<file path="src/rtl/ext_defs.sv">
// Shared definitions for the extension pipeline: op codes, default widths
// and the width-legality macro used by the elaboration checks.
`ifndef EXT_DEFS_SV
`define EXT_DEFS_SV

`define EXT_WIDTH_OK(dw, iw) ((((dw) == 32) || ((dw) == 64)) && ((iw) < (dw)))

package ext_defs;

  localparam int EXT_DATA_W_DEF = 32;
  localparam int EXT_IMM_W_DEF  = 16;

  localparam logic [3:0] EXT_NONE = 4'd0;
  localparam logic [3:0] EXT_SEXT = 4'd1;
  localparam logic [3:0] EXT_ZEXT = 4'd2;
  localparam logic [3:0] EXT_HIGH = 4'd3;
  localparam logic [3:0] EXT_LB   = 4'd4;
  localparam logic [3:0] EXT_LBU  = 4'd5;
  localparam logic [3:0] EXT_LH   = 4'd6;
  localparam logic [3:0] EXT_LHU  = 4'd7;
  localparam logic [3:0] EXT_LW   = 4'd8;
  localparam logic [3:0] EXT_LD   = 4'd9;

endpackage

`endif

</file>
<file path="src/rtl/ext_core.sv">
// Combinational extender: immediate sign/zero/upper forms and load-data
// sub-word extraction with alignment fault detection.
module ext_core
  import ext_defs::*;
#(
  parameter int DATA_W = EXT_DATA_W_DEF,
  parameter int IMM_W  = EXT_IMM_W_DEF
) (
  input  logic [3:0]                     op,
  input  logic [IMM_W-1:0]               imm,
  input  logic [DATA_W-1:0]              rdata,
  input  logic [$clog2(DATA_W/8)-1:0]    addr_lo,
  output logic [DATA_W-1:0]              value,
  output logic                           fault
);

  localparam int OFF_W = $clog2(DATA_W/8);
  // MIPS64 lui sign-fills above the shifted immediate; 32-bit zero-fills.
  localparam bit HIGH_SEXT = (DATA_W == 64);

  logic [OFF_W+2:0] shamt;
  logic [7:0]       byte_v;
  logic [15:0]      half_v;
  logic [31:0]      word_v;

  assign shamt  = {addr_lo, 3'b000};
  assign byte_v = 8'(rdata >> shamt);
  assign half_v = 16'(rdata >> shamt);
  assign word_v = 32'(rdata >> shamt);

  always_comb begin
    value = '0;
    fault = 1'b0;
    case (op)
      EXT_SEXT: value = DATA_W'($signed(imm));
      EXT_ZEXT: value = DATA_W'(imm);
      EXT_HIGH: value = HIGH_SEXT ? (DATA_W'($signed(imm)) << 16)
                                  : (DATA_W'(imm) << 16);
      EXT_LB:   value = DATA_W'($signed(byte_v));
      EXT_LBU:  value = DATA_W'(byte_v);
      EXT_LH, EXT_LHU: begin
        if (addr_lo[0]) begin
          fault = 1'b1;
        end else if (op == EXT_LH) begin
          value = DATA_W'($signed(half_v));
        end else begin
          value = DATA_W'(half_v);
        end
      end
      EXT_LW: begin
        if (addr_lo[1:0] != 2'b00) begin
          fault = 1'b1;
        end else begin
          value = DATA_W'($signed(word_v));
        end
      end
      EXT_LD: begin
        // A full-word load only exists on the 64-bit datapath.
        if ((DATA_W == 32) || (addr_lo != '0)) begin
          fault = 1'b1;
        end else begin
          value = rdata;
        end
      end
      default: value = '0;
    endcase
  end

endmodule

</file>
<file path="src/rtl/ext_pipe_unit.sv">
// Pipelined extender: ext_core followed by STAGES register stages with
// valid, stall and flush control; latency equals STAGES.
module ext_pipe_unit
  import ext_defs::*;
#(
  parameter int DATA_W = EXT_DATA_W_DEF,
  parameter int IMM_W  = EXT_IMM_W_DEF,
  parameter int STAGES = 1
) (
  input  logic                           clk,
  input  logic                           rst_n,
  input  logic                           in_valid,
  input  logic                           stall,
  input  logic                           flush,
  input  logic [3:0]                     op,
  input  logic [IMM_W-1:0]               imm,
  input  logic [DATA_W-1:0]              rdata,
  input  logic [$clog2(DATA_W/8)-1:0]    addr_lo,
  output logic                           out_valid,
  output logic [DATA_W-1:0]              result,
  output logic                           misalign
);

  if ((STAGES < 1) || (STAGES > 3) || !(`EXT_WIDTH_OK(DATA_W, IMM_W))) begin : g_param_err
    $error("ext_pipe_unit: illegal parameters DATA_W=%0d IMM_W=%0d STAGES=%0d",
           DATA_W, IMM_W, STAGES);
  end

  logic [DATA_W-1:0] core_value;
  logic              core_fault;

  ext_core #(
    .DATA_W (DATA_W),
    .IMM_W  (IMM_W)
  ) u_core (
    .op      (op),
    .imm     (imm),
    .rdata   (rdata),
    .addr_lo (addr_lo),
    .value   (core_value),
    .fault   (core_fault)
  );

  for (genvar k = 0; k < STAGES; k++) begin : g_stage
    logic              v_d;
    logic              f_d;
    logic [DATA_W-1:0] r_d;
    logic              v_q;
    logic              f_q;
    logic [DATA_W-1:0] r_q;

    if (k == 0) begin : g_src
      assign v_d = in_valid;
      assign f_d = core_fault;
      assign r_d = core_value;
    end else begin : g_src
      assign v_d = g_stage[k-1].v_q;
      assign f_d = g_stage[k-1].f_q;
      assign r_d = g_stage[k-1].r_q;
    end

    // Flush only kills valid bits; data may go stale behind a cleared valid.
    always_ff @(posedge clk or negedge rst_n) begin
      if (!rst_n) begin
        v_q <= 1'b0;
        f_q <= 1'b0;
        r_q <= '0;
      end else if (flush) begin
        v_q <= 1'b0;
      end else if (!stall) begin
        v_q <= v_d;
        f_q <= f_d;
        r_q <= r_d;
      end
    end
  end

  assign out_valid = g_stage[STAGES-1].v_q;
  assign result    = g_stage[STAGES-1].r_q;
  assign misalign  = g_stage[STAGES-1].v_q & g_stage[STAGES-1].f_q;

endmodule

</file>
<file path="config.mk">
export PLATFORM = ihp-sg13g2
export DESIGN_NAME = ext_pipe_unit
export DESIGN_NICKNAME = d
export VERILOG_FILES = /design/src/rtl/ext_defs.sv /design/src/rtl/ext_core.sv /design/src/rtl/ext_pipe_unit.sv
export SDC_FILE = /design/constraint.sdc
export NUM_CORES = 1
export LEC_CHECK = 0
export ABC_AREA = 1
export BUFFER_PORTS_ARGS = -buffer_cell sg13g2_buf_4
export CAP_MARGIN = 20
export CORE_ASPECT_RATIO = 0.7
export CORE_MARGIN = 18
export CORE_UTILIZATION = 32
export DETAILED_ROUTE_END_ITERATION = 12
export PLACE_DENSITY = 0.59
export SYNTH_ARGS = -nofsm -noshare
export SYNTH_HDL_FRONTEND = slang
export SYNTH_SLANG_ARGS = --single-unit
</file>
<file path="constraint.sdc">
create_clock -name clk -period 1.8 [get_ports clk]
set_input_delay 0.27 -clock clk [delete_from_list [all_inputs] [get_ports clk]]
set_output_delay 0.27 -clock clk [all_outputs]
set_load 0.01 [all_outputs]
</file>
==> summary.txt, run 1 <==
Status
  – Outcome: finished, final reports clean

Floorplan
  – Chip Width: 180.6 um
  – Num tapcells: 0
  – Floorplan die area: 0.02478 mm2
  – Starting density of the core: 0.3309
  – Ports: 93
  – Row count: 26
  – Die height: 137.2 um
  – CORE AREA: 0.01415 mm2

Clock tree
  – Number of gates given a new drive strength after cts: 0
  – Clock tree from TritonCTS: built
  – Hold buffer count at CTS: 0
  – Clock net sink count: 34
  – Master cell of the clock root buffer: buf_8
  – Skew-Pair Late Insertion Delay: 0.17 ns
  – Bufs on Longest Clock Path: 2
  – Clock-pin slew on the worst setup and hold paths: 0.03 ns
  – Clock buffers created by TritonCTS: 9
  – Total setup buffers inserted after CTS: 0
  – H-tree level count: 3

Hold path
  – Beginning of the worst hold path: flush
  – Type of the most critical hold path: primary input to flop
  – Cells on Worst Hold Path: 2
  – Hold path endpoint: out_valid

Detailed routing
  – Via total after detailed routing: 2771
  – Detail-routed via count per cell: 5.349
  – Drt wl/cell: about 25 um
  – Residual DRC: 0
  – Number of DRC markers in iteration 0: 129
  – Routed Antenna Nets: 0
  – Drt total wl: about 13000 um
  – First-pass iteration count of the detailed router: 4

Setup path
  – Start-to-end type of the worst setup path: primary input to flop
  – Largest stage delay, worst path: 0.42 ns
  – Buffers & Inverters on Critical Path: 3
  – Register-to-Register Path Depth: 2
  – FF-to-FF setup slack: 1.36 ns
  – Worst Setup End Kind: flop
  – Cell family contributing the most delay on the critical path: compound AO/OA/AOI/OAI gates
  – Reg2Reg Capture Point: result[5]
  – CP Depth: 9
  – Chain of cells forming the critical path: buf_4 -> inv_2 -> nand2_1 -> nand3_1 -> nand2_1 -> o21ai_1 -> buf_2 -> nor2_1 -> nor2_1
  – R2r startpoint: result[5]
  – Cell type of the slowest stage on the worst timing path: o21ai_1
  – Arrival time of the worst setup path: 1.40 ns
  – Max FO, Critical Path: 8
  – Critical Path RT: 1.84 ns
  – Startpoint type of the worst setup path: primary input

Global routing
  – Initial antenna violation count: 0
  – Metal4 usage: 0
  – Number of global-route vias before repair: around 3000
  – Most used routing layer in global routing: Metal2
  – Global-route Metal3 utilization: 0.1358
  – Pin count of the biggest net entering global routing: 9
  – Global-route wire length before repair: 20060 um
  – Global route overflow: 0
  – Total global-route track usage: 0.07145
  – Metal2 global-route usage: 0.1509

Cells and area
  – Share of cells above drive strength 1: 0.2857
  – Number of fill cells: 929
  – Post-layout net count: 573
  – Most frequent cells in the layout: nor2_1, buf_4, nand2_1
  – Most common library cell in the layout ignoring fill and taps: nor2_1
  – Final non-filler cell total: 518
  – Relative area change from synthesis to final layout: 34.25%
  – Antenna diode count: 0
  – Multi-input gate area: about 0.0026 mm2
  – Core Util, Final: 0.4442
  – FF/Latch Area: 0.001666 mm2

Synth
  – Synthesized netlist net count: 454
  – Number of distinct library cells after synthesis: 21
  – Average instance area after synthesis: approximately 12 um2
  – Yosys synthesis warning count: 1
  – Number of flip-flops and latches in the synthesized netlist: 34
  – Register area share after synthesis: 0.3557
  – Post-Syn Instances: 395
  – Synthesized cell area: 0.004683 mm2

Place
  – Final weighted congestion in routability-driven placement: 0.5502
  – Placed Cells incl. Taps: 503
  – Number of buffer cells added on primary ports: 92
  – HPWL Detailed: about 11000 um

STA
  – Number of max-fanout violations in the final report: 0
  – Setup repair after global routing missed its margin: no
  – Final critical-path share of the clock period: 0.7530
  – Max-slew violations: 0
  – Worst clock skew: 0 ns
  – Setup-failing EPs final: 0
  – Maximum frequency from static timing analysis: 0.7378 GHz
  – Total negative slack for setup checks: 0 ns
  – Tightest Pin Transition: 0.4998 ns
  – Slew HR: 0.8007
  – Clock period minus final worst setup slack: 1.355 ns
  – Final hold vios: 0

Run
  – Count of maximum capacitance violations: 0

Power and ir drop
  – Max rail drop VDD: approximately 0.0067 V
  – Cell leakage power: 526.4 nW
  – Power density of the placed cells: 352.6 mW/mm2
[how the worst max path moves through the flow]
stage	start	end	slack, ns
after global routing	addr_lo[0]	result[10]	0.31
after detailed placement	addr_lo[0]	result[10]	0.28
after CTS	addr_lo[0]	result[11]	0.46
final	addr_lo[0]	result[11]	0.44
after global placement	op[2]	result[13]	0.39
after floorplan	op[2]	result[31]	0.76
[power breakdown]
group          internal (mW)  total, mW  switching (mW)
Combinational          0.232      0.447           0.215
Sequential              1.13       1.17          0.0366
Clock                  0.377      0.604           0.227
[area by class of cell]
class                      count  area share
clock inverter                 6    0.005195
clock buffer                   9     0.03377
timing repair buffer         128      0.2548
multi-input combinational    316      0.4185
sequential                    34      0.2649
inverter                      25     0.02280
[sequential cells by signal (all words and copies together) (netlist names)]
register	count
out_valid	1
g_stage.f_q	1
result	32
[logic make-up after synthesis]
family	count (synthesis)	synth area share
AND/OR/NAND/NOR	263	0.4583
AO/OA/AOI/OAI	53	0.1034
buffers and inverters	45	0.08253
flip-flops	34	0.3557
[through the flow]
| stage | hold WS (ns) | power (mW) | area (um2) | setup WS, ns |
|---|---|---|---|---|
| detailed placement | 0.2978 | 1.624 | 6042 | 0.2841 |
| global route | 0.2291 | 2.321 | 6287 | 0.3082 |
| finish | 0.2429 | 2.217 | 6287 | 0.4446 |
| global placement | 0.2925 | 1.620 | 6042 | 0.3883 |
| CTS | 0.2311 | 2.233 | 6287 | 0.4564 |
| floorplan | 0.2915 | 1.359 | 4683 | 0.7607 |
[cells in the mapped netlist]
cell / count / area, um2
buf_2: 6 / 54.43
nand2_1: 77 / 558.8
inv_4: 1 / 10.89
nand3_1: 30 / 272.2
nand2b_1: 9 / 81.65
a21o_1: 1 / 12.70
nor2_2: 25 / 272.2
o21ai_1: 30 / 272.2
nor2_1: 101 / 733.0
buf_8: 4 / 94.35
buf_1: 7 / 50.80
nand2_2: 15 / 163.3
dfrbpq_1: 34 / 1666
buf_4: 3 / 43.55
nor3_1: 2 / 18.14
nor2b_2: 1 / 12.70
nor2b_1: 2 / 18.14
inv_2: 1 / 7.258
a21oi_1: 22 / 199.6
inv_1: 23 / 125.2
nor3_2: 1 / 16.33
[per-layer routing]
metal | wire [um] | part of all wire
Metal2 | 6122 | 0.47
Metal3 | 6827 | 0.52
Metal4 | 81 | 0.0062
Metal5 | 1 | 0.000077
Power figures use the tool's default switching activity.
==> run 2: changes to the inputs <==
PLACE_DENSITY = 0.61   (was 0.59)
clock period = 1.1 ns   (was 1.8 ns; I/O delays follow)
==> run 2 against run 1 <==
  * Combinational power rose by 75%
  * Die area did not move
  * Flip-flop and latch count did not move
  * Critical path depth rose by 1
  * Design area rose by 5.0%
  * Non-clock buffer count rose by 13
  * Critical endpoint is now result[23]
==> summary.txt, run 2 (synthesized netlist as in run 1, its figures left out) <==
Status
  – Outcome: finished, final reports clean

STA
  – Worst clock skew: 0 ns
  – Clock period minus final worst setup slack: 0.9555 ns
  – Final hold vios: 0
  – Number of max-fanout violations in the final report: 0
  – Tightest Pin Transition: 0.3060 ns
  – Setup-failing EPs final: 0
  – Setup repair after global routing missed its margin: no
  – Worst Hold Slack: ~0.14 ns
  – Slew HR: 0.8780
  – Max-slew violations: 0
  – Maximum frequency from static timing analysis: around 1.0 GHz
  – Final critical-path share of the clock period: 0.8686

Detailed routing
  – Metal4 wirelength from detailed routing: approximately 180 um
  – Highest routed layer: Metal4
  – Number of DRC markers in iteration 0: about 130
  – Via total after detailed routing: about 2800
  – Drt wl/cell: between 20 and 25 um
  – Drt total wl: around 13000 um
  – Detail-routed via count per cell: 5.348
  – Routed length on Metal2: roughly 6500 um
  – First-pass iteration count of the detailed router: 4
  – Routed Antenna Nets: 0
  – Total Metal3 wirelength after detailed routing: approximately 6500 um
  – Residual DRC: 0

Floorplan
  – Num tapcells: 0
  – Die height: 137.2 um
  – Row count: 26
  – Starting density of the core: 0.3309
  – Chip Width: roughly 180 um
  – CORE AREA: approximately 0.014 mm2
  – Ports: 93
  – Floorplan die area: roughly 0.025 mm2

Place
  – Cell area reported after detailed placement: between 0.006 and 0.007 mm2
  – Number of buffer cells added on primary ports: 92
  – Final weighted congestion in routability-driven placement: 0.5493
  – HPWL Detailed: 11110 um

Power and ir drop
  – Power density of the placed cells: 561.2 mW/mm2
  – Cell leakage power: 513.5 nW
  – Max rail drop VDD: 0.005160 V

Cells and area
  – Antenna diode count: 0
  – Post-layout net count: 586
  – Post-route cell area: 0.006603 mm2
  – Most frequent cells in the layout: nor2_1, buf_4, nand2_1
  – Share of cells above drive strength 1: 0.3183
  – Max FFs per register: 32
  – Most common library cell in the layout ignoring fill and taps: nor2_1
  – Relative area change from synthesis to final layout: 40.99%

Setup path
  – Worst Setup End Kind: flop
  – Startpoint type of the worst setup path: primary input
  – Start-to-end type of the worst setup path: primary input to flop
  – Reg2Reg Capture Point: out_valid
  – FF-to-FF setup slack: around 0.65 ns
  – Critical Path RT: around 1.2 ns
  – Arrival time of the worst setup path: 1.01 ns
  – Max FO, Critical Path: 8
  – Register-to-Register Path Depth: 2
  – R2r startpoint: out_valid

Clock tree
  – Hold buffer count at CTS: 0
  – H-tree level count: 3
  – Clock buffers created by TritonCTS: 9
  – Clock-pin slew on the worst setup and hold paths: 0.03 ns
  – Skew-Pair Late Insertion Delay: 0.17 ns
  – Clock net sink count: 34
  – Master cell of the clock root buffer: buf_8
  – Bufs on Longest Clock Path: 2
  – Clock tree from TritonCTS: built

Hold path
  – Hold path endpoint: out_valid
  – Beginning of the worst hold path: flush
  – Cells on Worst Hold Path: 2
  – Type of the most critical hold path: primary input to flop

Global routing
  – Total global-route track usage: 0.07184
  – Pin count of the biggest net entering global routing: 9
  – Number of global-route vias before repair: 3014
  – Global-route wire length before repair: just over 20000 um
  – Initial antenna violation count: 0
  – Global route overflow: 0

Run
  – Count of maximum capacitance violations: 0
==> run 2: worst max-delay path by stage <==
stage	from	end	slack, ns	depth (start not counted)
after CTS	op[0]	result[18]	0.06	8
after detailed placement	op[0]	result[18]	-0.11	8
after floorplan	op[2]	result[31]	0.17	9
final	op[3]	result[23]	0.14	10
after global placement	op[0]	result[17]	-0.08	8
after global routing	op[0]	result[12]	0.07	9
==> run 2: metal layers <==
metal   vias to the layer above  GRT usage
Metal1                     1543          -
Metal2                     1248     0.1644
Metal3                       49     0.1265
Metal4                        0  0.0005407
Metal5                        -          0
==> run 2: per-stage QoR <==
stage	setup slack [ns]	power (mW)	setup TNS, ns	std cells	util
after floorplan	0.1657	2.224	0	395	-
after global placement	-0.07568	2.702	-0.9241	514	0.4482
after detailed placement	-0.1099	2.708	-1.354	514	0.4482
after CTS	0.05869	3.730	0	529	0.4655
after global routing	0.06549	3.867	0	531	0.4665
final	0.1445	3.705	0	531	0.4665
==> run 2: timing repair <==
action,in CTS,in global routing
endpoints found under the setup margin,0,10
resized for setup,0,0
setup buffers,0,2
==> run 2: worst max-delay path: stages <==
cell	delay (ns)
buf_4	0.07
inv_1	0.03
nor3_1	0.13
nand2_2	0.18
buf_1	0.13
nor2_1	0.09
nor2_1	0.09
nand2_2	0.05
nor2_2	0.03
nor2_2	0.04
==> run 2: power by group <==
group	switching (mW)	internal, mW	total (mW)
logic	0.361	0.420	0.781
clock network	0.401	0.617	1.02
registers	0.0591	1.85	1.91
total	0.821	2.88	3.71
==> run 2: final cells by class <==
type / count / area [um2]
inverter: 25 / 143.3
clock buffer: 9 / 212.3
fill: 904 / 7550
timing repair buffer: 141 / 1918
multi-input combinational: 316 / 2631
sequential: 34 / 1666
clock inverter: 6 / 32.66
